File: src/rtl/timer_arbiter_pkg.sv
// Shared types, default sizes and the round-robin pick helper for the delay-timer arbiter.
package timer_arbiter_pkg;

  typedef enum logic [1:0] {
    IDLE = 2'd0,
    RUN  = 2'd1,
    DONE = 2'd2
  } ta_state_t;

  localparam int TA_WIDTH = 4;
  localparam int TA_NREQ  = 4;

  // First set bit of req searching upward from ptr+1, wrapping modulo nreq (nreq <= 8).
  function automatic int rr_pick(input int ptr, input logic [7:0] req, input int nreq);
    int  pick;
    bit  found;
    pick  = 0;
    found = 1'b0;
    for (int i = 1; i <= 8; i++) begin
      int idx;
      idx = (ptr + i) % nreq;
      if (!found && (i <= nreq) && req[idx]) begin
        pick  = idx;
        found = 1'b1;
      end
    end
    return pick;
  endfunction

endpackage

File: src/rtl/load_down_counter.sv
// Loadable down-counter that saturates at zero; clear wins over load, load wins over decrement.
module load_down_counter #(
  parameter int WIDTH = 4
) (
  input  logic             clk,
  input  logic             reset_n,
  input  logic             load,
  input  logic [WIDTH-1:0] load_val,
  input  logic             dec,
  input  logic             clr,
  output logic [WIDTH-1:0] cnt,
  output logic             is_one
);

  logic [WIDTH-1:0] cnt_reg;

  always_ff @(posedge clk or negedge reset_n) begin
    if (!reset_n) begin
      cnt_reg <= '0;
    end else if (clr) begin
      cnt_reg <= '0;
    end else if (load) begin
      cnt_reg <= load_val;
    end else if (dec && (cnt_reg != '0)) begin
      cnt_reg <= cnt_reg - WIDTH'(1);
    end
  end

  assign cnt    = cnt_reg;
  assign is_one = (cnt_reg == WIDTH'(1));

endmodule

File: src/rtl/timer_arbiter.sv
// Round-robin arbiter granting one shared down-counter; pulses done to the winner at terminal count.
module timer_arbiter
  import timer_arbiter_pkg::*;
#(
  parameter int WIDTH = TA_WIDTH,
  parameter int NREQ  = TA_NREQ
) (
  input  logic                  clk,
  input  logic                  reset_n,
  input  logic [NREQ-1:0]       req,
  input  logic [NREQ*WIDTH-1:0] len,
  output logic [NREQ-1:0]       gnt,
  output logic [NREQ-1:0]       done,
  output logic                  busy,
  output logic [WIDTH-1:0]      cnt
);

  localparam int PW = (NREQ > 1) ? $clog2(NREQ) : 1;

  ta_state_t        state_reg, state_next;
  logic [NREQ-1:0]  gnt_reg, gnt_next;
  logic [NREQ-1:0]  done_reg, done_next;
  logic [PW-1:0]    ptr_reg, ptr_next;
  logic [PW-1:0]    win;
  logic [WIDTH-1:0] len_sel;
  logic [WIDTH-1:0] load_val;
  logic             load, dec, clr, is_one;

  assign win      = PW'(rr_pick(int'(ptr_reg), 8'(req), NREQ));
  assign len_sel  = len[win*WIDTH +: WIDTH];
  // A zero length still costs one tick so done is always a distinct cycle.
  assign load_val = (len_sel == '0) ? WIDTH'(1) : len_sel;

  always_ff @(posedge clk or negedge reset_n) begin
    if (!reset_n) begin
      state_reg <= IDLE;
      gnt_reg   <= '0;
      done_reg  <= '0;
      ptr_reg   <= PW'(NREQ - 1);
    end else begin
      state_reg <= state_next;
      gnt_reg   <= gnt_next;
      done_reg  <= done_next;
      ptr_reg   <= ptr_next;
    end
  end

  always_comb begin
    state_next = state_reg;
    gnt_next   = gnt_reg;
    done_next  = '0;
    ptr_next   = ptr_reg;
    load       = 1'b0;
    dec        = 1'b0;
    clr        = 1'b0;
    case (state_reg)
      IDLE: begin
        if (|req) begin
          gnt_next   = NREQ'(1) << win;
          ptr_next   = win;
          load       = 1'b1;
          state_next = RUN;
        end
      end
      RUN: begin
        // Abort outranks terminal count when the winner drops its request.
        if ((req & gnt_reg) == '0) begin
          gnt_next   = '0;
          clr        = 1'b1;
          state_next = IDLE;
        end else begin
          dec = 1'b1;
          if (is_one) begin
            done_next  = gnt_reg;
            state_next = DONE;
          end
        end
      end
      DONE: begin
        gnt_next   = '0;
        state_next = IDLE;
      end
      default: begin
        gnt_next   = '0;
        clr        = 1'b1;
        state_next = IDLE;
      end
    endcase
  end

  load_down_counter #(.WIDTH(WIDTH)) u_counter (
    .clk      (clk),
    .reset_n  (reset_n),
    .load     (load),
    .load_val (load_val),
    .dec      (dec),
    .clr      (clr),
    .cnt      (cnt),
    .is_one   (is_one)
  );

  assign gnt  = gnt_reg;
  assign done = done_reg;
  assign busy = (state_reg != IDLE);

endmodule

File: config.mk
export PLATFORM = asap7
export DESIGN_NAME = timer_arbiter
export DESIGN_NICKNAME = d
export VERILOG_FILES = /design/src/rtl/timer_arbiter_pkg.sv /design/src/rtl/load_down_counter.sv /design/src/rtl/timer_arbiter.sv
export SDC_FILE = /design/constraint.sdc
export NUM_CORES = 1
export LEC_CHECK = 0
export BUFFER_PORTS_ARGS = -buffer_cell BUFx2_ASAP7_75t_R
export CAP_MARGIN = 10
export CORE_MARGIN = 1
export CORE_UTILIZATION = 30
export CORNER = WC
export CTS_BUF_LIST = BUFx4_ASAP7_75t_R BUFx8_ASAP7_75t_R BUFx16f_ASAP7_75t_R
export CTS_CLUSTER_DIAMETER = 50
export DETAILED_ROUTE_END_ITERATION = 10
export GPL_TIMING_DRIVEN = 0
export PLACE_DENSITY = 0.53
export SKIP_LAST_GASP = 1
export SLEW_MARGIN = 15
export SYNTH_ARGS = -nofsm -noshare
export SYNTH_HDL_FRONTEND = slang
export SYNTH_SLANG_ARGS = --single-unit
File: constraint.sdc
# times in ps, capacitances in fF
create_clock -name clk -period 430 [get_ports clk]
set_input_delay 43 -clock clk [delete_from_list [all_inputs] [get_ports clk]]
set_output_delay 43 -clock clk [all_outputs]
set_load 0.5 [all_outputs]
== Yosys cells after proc, flatten, opt, wreduce, memory -nomap -nowiden ==
Cells that the tools add are included.

* Add/sub/neg operators: 5
* $lt $le $gt $ge: 4
* Eq/ne operators: 6
* Shift-type cells: 2
* Multiplexer cells: 39
* Bitwise logic cells: 5
* Reductions and logical operators: 22

{| class="wikitable"
|+ Operators by type and width
! cell !! count
|-
| $mux 4 || 9
|-
| $lt 3x5->1 const B || 4
|-
| $mux 1 || 16
|-
| $shiftx 16x5->4 || 1
|-
| $mux 2 || 7
|-
| $bmux 1 s3 || 4
|-
| $reduce_or 2->1 || 5
|-
| $logic_not 4->1 || 2
|-
| $pmux 4 s2 || 1
|-
| $reduce_and 2->1 || 3
|-
| $add 2x1->2 const B || 2
|-
| $add 2x2->2 const B || 2
|-
| $and 1x1->1 const A || 4
|-
| $and 4x4->4 || 1
|-
| $eq 4x1->1 const B || 1
|-
| $logic_and 1x1->1 || 4
|-
| $ne 2x2->1 const B || 2
|-
| $pmux 2 s2 || 1
|-
| $reduce_bool 4->1 || 1
|-
| $reduce_or 4->1 || 1
|-
| $shl 1x2->4 const A || 1
|-
| $sub 4x1->4 const B || 1
|-
| $logic_not 1->1 || 3
|-
| $ne 3x3->1 const B || 1
|-
| other kinds (6) || 6
|}

* Flip-flop bits (word level): 16
* Input port bits: 22
* Output and inout port bits: 13
* Logic and storage cells: 88

== Longest topological paths before layout ==
Gate-level depths: netlist (run 1).

* Depth after elaboration: 21
* Gate-level depth with buffers: 8

== Hierarchy ==
A second synthesis (run 1) with hierarchy kept.

* Cells, all modules: 131
* Area total of the unflattened synthesis: 16.694 sq um

{| class="wikitable"
|+ Modules (own cells, without submodules)
! module !! instances !! cells an instance !! area each (sq um) !! seq. area each (sq um)
|-
| timer_arbiter || 1 || 99 || 12.743 || 4.549
|-
| load_down_counter || 1 || 32 || 3.951 || 1.516
|}

== Worst setup path before layout (run 1) ==
OpenSTA, ideal clock, no wires.

* Path kind: register -> register
* From: register ptr_reg[0]
* To: register u_counter.cnt_reg[0], in the netlist u_counter.cnt[0]
* Setup time: 34.6 ps
* Arrival: 370.1 ps
* Path slack: 25.4 ps
* Cell stages (with the launch flop): 7
* Buffers on the path: 0
* Cells stage by stage: DFFASRHQNx1 AO21x1 OA222x2 OR2x4 AO21x1 OAI22x1 AO211x2

* Longest elaborated chain between the ends: 21

{| class="wikitable"
|+ Ends and longest elaborated chain
! element !! RTL line !! text
|-
| from (decl) || timer_arbiter.sv:23 || <nowiki>logic [PW-1:0] ptr_reg, ptr_next;</nowiki>
|-
| from (signal assigned) || timer_arbiter.sv:39 || <nowiki>ptr_reg <= PW'(NREQ - 1);</nowiki>
|-
| from (signal assigned) || timer_arbiter.sv:44 || <nowiki>ptr_reg <= ptr_next;</nowiki>
|-
| $add 2x1->2 || timer_arbiter_pkg.sv:21 || <nowiki>idx = (ptr + i) % nreq;</nowiki>
|-
| $reduce_or 2->1 (no line) || -- ||
|-
| $and 1x1->1 (no line) || -- ||
|-
| $bmux 1 s3 || timer_arbiter_pkg.sv:22 || <nowiki>if (!found && (i <= nreq) && req[idx]) begin</nowiki>
|-
| $mux 1 (not written as such) (2 in a row) || timer_arbiter_pkg.sv:22 ||
|-
| $mux 1 || timer_arbiter_pkg.sv:22 ||
|-
| $logic_not 1->1 || timer_arbiter_pkg.sv:22 ||
|-
| $logic_and 1x1->1 || timer_arbiter_pkg.sv:22 ||
|-
| [4 not listed] || -- ||
|-
| $logic_not 1->1 || timer_arbiter_pkg.sv:22 ||
|-
| $logic_and 1x1->1 || timer_arbiter_pkg.sv:22 ||
|-
| $mux 2 * || timer_arbiter_pkg.sv:22 ||
|-
| $shiftx 16x5->4 * || timer_arbiter.sv:30 || <nowiki>assign len_sel = len[win*WIDTH +: WIDTH];</nowiki>
|-
| $logic_not 4->1 || timer_arbiter.sv:32 || <nowiki>assign load_val = (len_sel == '0) ? WIDTH'(1) : len_sel;</nowiki>
|-
| $mux 4 * || timer_arbiter.sv:32 ||
|-
| $mux 4 * || load_down_counter.sv:22 || <nowiki>end else if (load) begin</nowiki>
|-
| $mux 4 * || load_down_counter.sv:20 || <nowiki>end else if (clr) begin</nowiki>
|-
| to (signal assigned) || load_down_counter.sv:23 || <nowiki>cnt_reg <= load_val;</nowiki>
|-
| to (signal assigned) || load_down_counter.sv:25 || <nowiki>cnt_reg <= cnt_reg - WIDTH'(1);</nowiki>
|-
| to (decl) || load_down_counter.sv:15 || <nowiki>logic [WIDTH-1:0] cnt_reg;</nowiki>
|}

Mark *: on every way between the ends. The rest lies on a longest branch, timed or not. The select of a mux whose other input is x is not followed.
A chain may end at the register's enable or synchronous reset.

== Final worst setup path (run 1) ==
Same ends and word-level chain as after synthesis.

==> metrics.txt, run 1 <==
utilization after layout 41.5%; Inserted Clock Buffers 3; number of H-tree levels 1; effective utilization at floorplan 30.9%; Cell Int Power 152 uW; XOR/XNOR share of the synthesized area 1.91%; Netlist Area Pre-Place 16.8 um2; Seq. cell area slightly above 6 um2; TritonCTS clock tree built; Synth area leaders DFFASRHQNx1 (36%), INVx1 (6.0%), NAND2x1 (5.2%), OAI22x1 (5.2%), OA211x2 (4.9%); global-route wire length before repair 564 um; cell leakage power 215 nW; clk slew on worst S/H paths 30 ps; Max Clk Rate 2350 MHz; Final Skew 4.07 ps; DIE AREA about 90 um2; Critical Path Start Type flip-flop; Final Setup Violations 0; fin. max-slew vios 0; WP data required ~470 ps; Post-Route WL roughly 350 um; vias in the first global route 1292; largest net degree at the start of global routing 17; RR Endpoint u_counter.cnt[0]; largest family of logic cells by synthesized area compound AO/OA/AOI/OAI gates; Design Area, Final 22.6 um2; Most used DFF post-synth DFFASRHQNx1; adder-cell share of the synthesized area 0%; DIE WIDTH 9.48 um; crit-path max FO 6; Yosys reg bits 16; Syn Area/Cell 0.136 um2; Yosys top cell area share 36.1%; Reg power frac 22.5%; Setup CP Type flip-flop to flip-flop; fin cells 237; unrepaired setup endpoints after global routing true; fillers about 280; residual overflow from global routing 0; R2R cell count 7; clock root buffer BUFx4; R2R setup slack 5 ps; clock sink count 16; pwr dens ~11000 nW/um2; critical path endpoint category flip-flop; Final Power 258 uW; async set-or-reset flop fraction in the synthesized netlist 100%; Sw Share 41.2%; Worst Tran Pin Value 116 ps; Yosys cell types 27; Antenna Nets Post-Route 0; routability congestion estimate 0.505; slew margin rel. 63.7%; Worst path slowest cell DFFASRHQNx1; antenna fix cells 0; num ports 35; share of cells above drive strength 1 roughly 42%; worst reg2reg path startpoint ptr_reg[0]; Overall Global Routing Usage ~5%; IO buf count 33; setup ws final 5.29 ps; status complete, no violations; MaxCap Viol Count 0; Vias between 1000 and 1500; Clock power frac between 10% and 20%; Hold Vio Cnt, Final 0; count leader, synth INVx1; Cell Area, Placed 21.4 um2; min cycle time layout ~420 ps; Simple-Gate Fraction of Synth Area 19.6%; Die Ht 9.48 um; Logic pwr share 67.1%; router iterations before antenna repair 2; Peak VDD IR 0.00207 V; part of the cycle the worst path needs 98.8%; CP max stage delay ~120 ps; Synth Instances between 100 and 150; num rows 27; DRC 0; hold_ws 2.32 ps; post-synthesis sequential area ratio a little over a third; routed wire length per instance 1.47 um; DRT iter0 DRCs 15; dpl ws 3.96 ps; Core ar. 54.3 um2; TNS Setup 0 ps; most instantiated cells after synthesis INVx1 (23), DFFASRHQNx1 (16), NAND2x1 (10); Synth Warn # 1; drt via density roughly 5.6; Layout area overhead 34.5%; post-detail-place hpwl between 200 and 300 um; Critical Path AT 469 ps; min-delay worst type input port to asynchronous set/reset pin; Compound-Gate Fraction of Synth Area 31.9%; multi-input logic area 8.97 um2; cell total after placement 225; Skew-Pair Late Insertion Delay 72 ps; # nets final between 200 and 250; clock buffer depth 2; switching pwr 106 uW; critical path cell sequence NAND2x1 > OA222x2 > BUFx6f > BUFx3 > OA211x2 > OA22x2 > AO211x2; largest area contributor in the netlist DFFASRHQNx1
## worst max-delay path by stage
stage	depth (start not counted)	slack, ps	to	start
after global placement	7	9	u_counter.cnt[0]	ptr_reg[0]
after global routing	7	-3	u_counter.cnt[0]	ptr_reg[0]
final	7	5	u_counter.cnt[0]	ptr_reg[0]
after CTS	7	2	u_counter.cnt[0]	ptr_reg[0]
after detailed placement	7	4	u_counter.cnt[0]	ptr_reg[0]
after floorplan	6	25	u_counter.cnt[0]	ptr_reg[0]
## power by group through the flow
stage	clock network, mW	registers (mW)	logic, mW
after floorplan	0	0.0575	0.137
after global placement	0	0.0588	0.163
after detailed placement	0	0.0592	0.165
after CTS	0.0274	0.0584	0.165
after global routing	0.0285	0.0591	0.182
final	0.0268	0.0581	0.173
## cell families (layout without fill, tap and decap cells)
family,after synthesis,count (layout)
AOI/OAI and AO/OA,42,42
and+or+nand+nor,35,35
buffers and inverters,27,72
DFF,16,16
xor gates and xnor gates,2,2
other,1,16
## cells in the final DEF, fill, tap and decap left out, types with 5 or more instances in the layout
cell type / n
OAI22x1: 6
INVx1: 23
AO21x1: 7
AND3x1: 7
DFFASRHQNx1: 16
OA211x2: 7
OAI21x1: 6
TIEHIx1: 16
NAND2x1: 10
BUFx2: 39
AND2x2: 5
## critical path: cells and delay by family (launching register included)
kind / cells / cell delay [ps]
and+or+nand+nor: 1 / 37
DFF: 1 / 117
AOI/OAI and AO/OA: 4 / 178
buffers and inverters: 2 / 63
## cell type report
class | instances | share of cell area (%)
tap | 54 | 6.98
inverter | 23 | 4.46
sequential | 16 | 26.9
buffer | 4 | 3.10
tie | 16 | 3.10
timing repair buffer | 41 | 13.6
multi-input combinational | 79 | 39.7
clock buffer | 4 | 2.13
## timing repair
item / CTS / global route
endpoints found under the setup margin: 0 / 2
setup buffers: 0 / 7
endpoints found under the hold margin: 16 / 0
hold buffers: 1 / 0
gates resized for setup: 0 / 3
## metal layers
metal / routed length (um) / global-route usage (%) / vias to the layer above
M1: - / - / 527
M2: 133 / 10.3 / 710
M3: 168 / 9.52 / 64
M4: 24 / 2.22 / 27
M5: 22 / 2.03 / 0
M6: 0 / 0 / 0
M7: 0 / 0 / -
(Power assumes the default switching activity.)
==> run 2, diff against run 1 <==
Settings changed: PLACE_DENSITY 0.53 to 0.56, SYNTH_HIERARCHICAL from default to 1, SYNTH_MINIMUM_KEEP_SIZE from default to 0.
==> metrics.txt, run 2 <==
Inserted Clock Buffers 3 (unchanged); routability congestion estimate 0.513 (+1.6%); M2 Wirelength 136 um (+2.3%); R2R cell count 10 (+3); commonest non-fill, non-tap cell in the layout BUFx2; Buf+Inv Stages, Crit Path 3 (+1); largest area contributor in the netlist DFFASRHQNx1; Critical Path Start Type flip-flop; Setup CP Type flip-flop to flip-flop; Antenna Nets Post-Route 0 (unchanged); antenna fix cells 0 (unchanged); IO buf count 34 (+3.0%); failing checks setup timing; num ports 35 (unchanged); global-route wire length before repair 593 um (+5.1%); drt via density 5.54 (-1.2%); Synth Instances 131 (+6.5%); TritonCTS clock tree built; Skew-Pair Late Insertion Delay 72 ps (about the same); clock root buffer BUFx4; Critical Path AT 525 ps (+56 ps); worst reg2reg path startpoint ptr_reg[1]; Final Setup Violations 3 (+3); count leader, synth INVx1; status finished, violations left; DIE AREA 89.5 um2 (-0.42%); delay-heaviest family, CP compound AO/OA/AOI/OAI gates; post-synthesis sequential area ratio 36.3% (+0.19 points); fin. max-slew vios 0 (unchanged); Layout area overhead 36.5%; Worst Tran Pin Value 112 ps (-4.48 ps); effective utilization at floorplan 31.0% (+0.063 points); Post-Route WL 364 um (+4.3%); critical path cell sequence BUFx3 > BUFx6f > OA31x2 > OA211x2 > AO21x1 > OAI21x1 > AO32x1 > INVx2 > OR3x1 > NAND3x1; router iterations before antenna repair 2 (unchanged); Synth Warn # 33 (+32); largest net degree at the start of global routing 17 (unchanged); Netlist Area Pre-Place 16.7 um2 (-0.52%); Worst path slowest cell DFFASRHQNx1; # nets final 217 (+5.3%); Final Skew 3.40 ps (-0.673 ps); MaxCap Viol Count 0 (unchanged); clk slew on worst S/H paths 29 ps (about the same); Yosys top cell area share 36.3% (+0.19 points); routed wire length per instance 1.47 um (-0.33%); DIE WIDTH 9.46 um (-0.21%); Hold Vio Cnt, Final 0 (unchanged); share of cells above drive strength 1 47.9% (+5.9 points); Overall Global Routing Usage 5.20% (+0.29 points); Vias 1373 (+3.4%); min cycle time layout 483 ps (+58.4 ps); residual overflow from global routing 0 (unchanged); min-delay worst type input port to asynchronous set/reset pin; slew margin rel. 65.1% (+1.4 points); critical path endpoint category flip-flop; M4 WL post-DR 38 um (+58%); DRT iter0 DRCs 21 (+6); crit-path max FO 8 (+2); Synth area leaders DFFASRHQNx1 (36%), INVx1 (6.3%), OA211x2 (4.9%), AND2x2 (4.2%), AO211x2 (4.2%); num rows 27 (unchanged); clock sink count 16 (unchanged); Yosys reg bits 16 (unchanged); WP data required 472 ps (-2 ps); Peak VDD IR 0.00175 V (-15%); utilization after layout 42.3% (+0.71 points); setup ws final -53.1 ps (-58.4 ps); DRC 0 (unchanged); most instantiated cells after synthesis INVx1 (24), DFFASRHQNx1 (16), AND2x2 (8), AO21x1 (8); routed wl M3 177 um (+5.4%); clock buffer depth 2 (unchanged); part of the cycle the worst path needs 112% (+14 points); unrepaired setup endpoints after global routing true; Syn Area/Cell 0.127 um2 (-6.6%); Core ar. 53.9 um2 (-0.72%); Most used DFF post-synth DFFASRHQNx1; most frequent cells in the layout BUFx2 (48), INVx1 (23), DFFASRHQNx1 (16), TIEHIx1 (16), AND2x2 (8); CP max stage delay 88 ps (-29 ps); post-detail-place hpwl 299 um (+2.2%); cell leakage power 219 nW (+2.2%); hold_ws 3.16 ps (+0.847 ps); Yosys cell types 31 (+15%); Die Ht 9.46 um (-0.21%); RR Endpoint u_counter/cnt[0]; async set-or-reset flop fraction in the synthesized netlist 100% (unchanged); number of H-tree levels 1 (unchanged); Max Clk Rate 2070 MHz (-12%); vias in the first global route 1319 (+2.1%); pwr dens 10100 nW/um2 (-12%); R2R setup slack -53 ps (-58 ps)
run 2: area by class of cell:
cell class | instances | area, um2
tap | 54 | 1.57
clock buffer | 4 | 0.481
tie | 16 | 0.700
multi-input combinational | 77 | 8.68
sequential | 16 | 6.07
fill | 302 | 31.1
buffer | 6 | 0.452
inverter | 28 | 1.30
timing repair buffer | 47 | 3.54
run 2: cells by family after synthesis:
group | after synthesis | synth area share (%)
buffers and inverters | 36 | 11.4
AOI/OAI and AO/OA | 42 | 31.6
and+or+nand+nor | 35 | 20.1
other | 2 | 0.524
DFF | 16 | 36.3
run 2: layer usage:
layer  global-route usage [%]  share of wire, %  up-vias
M1                          -                 -      558
M2                       10.4                37      731
M3                       10.7                49       71
M4                       2.17                10       13
M5                       2.13               3.3        0
M6                          0                 0        0
M7                          0                 0        -
run 2: where the power goes:
| group | switching, mW | internal (mW) |
|---|---|---|
| Sequential | 0.00844 | 0.0445 |
| Clock | 0.0107 | 0.0159 |
| Combinational | 0.0731 | 0.0765 |
run 2: how the worst max path moves through the flow:
stage          cells past startpoint  startpoint                to
2_1_floorplan                     11  ptr_reg[1]  u_counter/cnt[0]
3_3_place_gp                      10  ptr_reg[1]  u_counter/cnt[0]
3_5_place_dp                      10  ptr_reg[1]  u_counter/cnt[0]
4_1_cts                           11  ptr_reg[1]  u_counter/cnt[0]
5_1_grt                           10  ptr_reg[1]  u_counter/cnt[0]
6_report                          10  ptr_reg[1]  u_counter/cnt[0]
run 2: timing repair:
action	4_1_cts	5_1_grt
setup endpoints to repair	5	7
gates resized for setup	0	3
setup buffers	10	2
hold buffers	1	0
pin swaps	3	10
endpoints found under the hold margin	16	0
run 2: through the flow:
step,instance area [um2],cells,setup WS (ps),TNS [ps],power [mW]
after floorplan,17.3,145,-87.8,-90.8,0.165
after global placement,21.4,233,-121,-186,0.189
after detailed placement,21.4,233,-125,-207,0.192
after CTS,22.6,247,-65.9,-65.9,0.228
after global routing,22.8,248,-66.0,-145,0.241
final,22.8,248,-53.1,-64.3,0.229
==> run 3, diff against run 2 <==
Settings changed: BUFFER_PORTS_ARGS -buffer_cell BUFx2_ASAP7_75t_R to -buffer_cell BUFx4_ASAP7_75t_R.
==> metrics.txt, run 3 (same netlist as run 2, synthesis figures left out) <==
status finished, violations left; failing checks setup timing; Max Clk Rate 2050 MHz (-0.85%); clock buffer depth 2 (unchanged); DRT iter0 DRCs 10 (-52%); Design Area, Final 24.0 um2 (+5.2%); Core ar. 53.9 um2 (unchanged); setup ws final -57.3 ps (-4.14 ps); Reg power frac 22.4% (-0.7 points); clock sink count 16 (unchanged); commonest non-fill, non-tap cell in the layout BUFx4; Overall Global Routing Usage 5.23% (+0.032 points); Clock power frac 11.3% (-0.3 points); DRC 0 (unchanged); critical path endpoint category flip-flop; drt via density 5.50 (-0.66%); fin. max-slew vios 0 (unchanged); MaxCap Viol Count 0 (unchanged); Cell Area, Placed 22.4 um2 (+4.6%); DIE AREA 89.5 um2 (unchanged); routed wire length per instance 1.45 um (-1.3%); R2R cell count 10 (unchanged); min cycle time layout 487 ps (+4.14 ps); clock root buffer BUFx4; Antenna Nets Post-Route 0 (unchanged); share of cells above drive strength 1 48.5% (+0.53 points); pwr dens 9910 nW/um2 (-1.5%); number of H-tree levels 1 (unchanged); Critical Path Start Type flip-flop; cell count along the critical path 10 (unchanged); critical path cell sequence BUFx6f > AND2x4 > AO21x2 > AO221x2 > AO211x2 > OAI21x1 > AO32x1 > INVx2 > OR3x1 > NAND3x1; switching pwr 93.1 uW (+0.83%); clk slew on worst S/H paths 30 ps (about the same); slew margin rel. 69.7% (+4.6 points); Logic pwr share 66.3% (+1.0 points); vias in the first global route 1356 (+2.8%); Sw Share 39.2% (-1.1 points); min-delay worst type input port to asynchronous set/reset pin; largest net degree at the start of global routing 17 (unchanged); crit-path max FO 6 (-2); most frequent cells in the layout BUFx4 (37), INVx1 (23), BUFx2 (17), DFFASRHQNx1 (16), TIEHIx1 (16); Cell Int Power 144 uW (+5.4%); TNS Setup -59.0 ps (+5.31 ps); residual overflow from global routing 0 (unchanged); Buf+Inv Stages, Crit Path 2 (-1); IO buf count 34 (unchanged); Inserted Clock Buffers 3 (unchanged); cell leakage power 258 nW (+18%); Die Ht 9.46 um (unchanged); utilization after layout 44.4% (+2.2 points); Post-Route WL 362 um (-0.55%); # nets final 219 (+0.92%); WP data required 471 ps (about the same); Final Skew 3.27 ps (-0.134 ps); part of the cycle the worst path needs 113% (+0.96 points); Vias 1375 (+0.15%); unrepaired setup endpoints after global routing true; Setup CP Type flip-flop to flip-flop; num rows 27 (unchanged); router iterations before antenna repair 3 (+1); antenna fix cells 0 (unchanged); Worst path slowest cell DFFASRHQNx1; DIE WIDTH 9.46 um (unchanged); post-detail-place hpwl 285 um (-4.4%); delay-heaviest family, CP compound AO/OA/AOI/OAI gates; Skew-Pair Late Insertion Delay 71 ps (about the same); Critical Path AT 529 ps (+3 ps); Hold Vio Cnt, Final 0 (unchanged); TritonCTS clock tree built; routability congestion estimate 0.516 (+0.59%); effective utilization at floorplan 31.0% (unchanged); Layout area overhead 43.6%; num ports 35 (unchanged); Peak VDD IR 0.00204 V (+16%); Worst Tran Pin Value 97.1 ps (-14.7 ps); global-route wire length before repair 603 um (+1.7%); Final Setup Violations 2 (-1); CP max stage delay 95 ps (+7 ps); fillers 299 (-0.99%)
## run 3: cell count changes in the layout (fill, tap and decap cells not counted)
cell / delta
BUFx2: -31
BUFx6f: +1
BUFx3: -2
BUFx4: +34
## run 3: area by class of cell
cell class	instances	area [um2]	share of cell area, %
inverter	28	1.30	5.41
buffer	6	0.510	2.13
tap	54	1.57	6.57
tie	16	0.700	2.92
timing repair buffer	49	4.67	19.5
sequential	16	6.07	25.3
clock buffer	4	0.481	2.01
multi-input combinational	77	8.68	36.2
## run 3: worst register-to-register path, delay by kind of cell, from the launching register on
kind / cells / stage delay [ps]
AOI/OAI and AO/OA: 5 / 214
and+or+nand+nor: 3 / 98
DFF: 1 / 95
buffers and inverters: 2 / 51
## run 3: stage by stage
step	setup WS (ps)	hold slack (ps)	power, mW	std cells
after global routing	-68.6	17.1	0.248	250
after floorplan	-87.8	0.158	0.165	145
final	-57.3	17.7	0.238	250
after detailed placement	-122	58.8	0.198	233
after CTS	-65.4	16.5	0.235	248
after global placement	-124	57.8	0.196	233
## run 3: power groups by stage
stage                     Sequential (mW)  Clock [mW]  Combinational (mW)
after global routing               0.0539      0.0284               0.166
after CTS                          0.0532      0.0270               0.155
final                              0.0532      0.0268               0.158
after detailed placement           0.0571           0               0.141
after floorplan                    0.0556           0               0.109
after global placement             0.0570           0               0.139
## run 3: timing repair
action	4_1_cts	5_1_grt
gates resized for setup	0	3
endpoints found under the hold margin	16	0
setup buffers	9	3
hold buffers	3	0
pin swaps	3	6
setup endpoints to repair	4	7
## run 3: layer usage
| metal | wire length [um] | vias up | GRT usage, % |
|---|---|---|---|
| M7 | 0 | - | 0 |
| M6 | 0 | 0 | 0 |
| M5 | 11 | 0 | 2.08 |
| M4 | 37 | 11 | 2.36 |
| M3 | 177 | 66 | 10.8 |
| M2 | 136 | 736 | 10.2 |
| M1 | - | 562 | - |
## run 3: worst paths after layout
path | slack, ps | startpoint | end
setup / recovery | -57 | ptr_reg[1] | u_counter/cnt[0]
hold / removal | 18 | reset_n | ptr_reg[1]
setup reg to reg | -57 | ptr_reg[1] | u_counter/cnt[0]
hold reg to reg | 100 | gnt[2] | done[2]
max in group asynchronous | 341 | reset_n | gnt[0]
min in group clk | 68 | len[3] | u_counter/cnt[3]
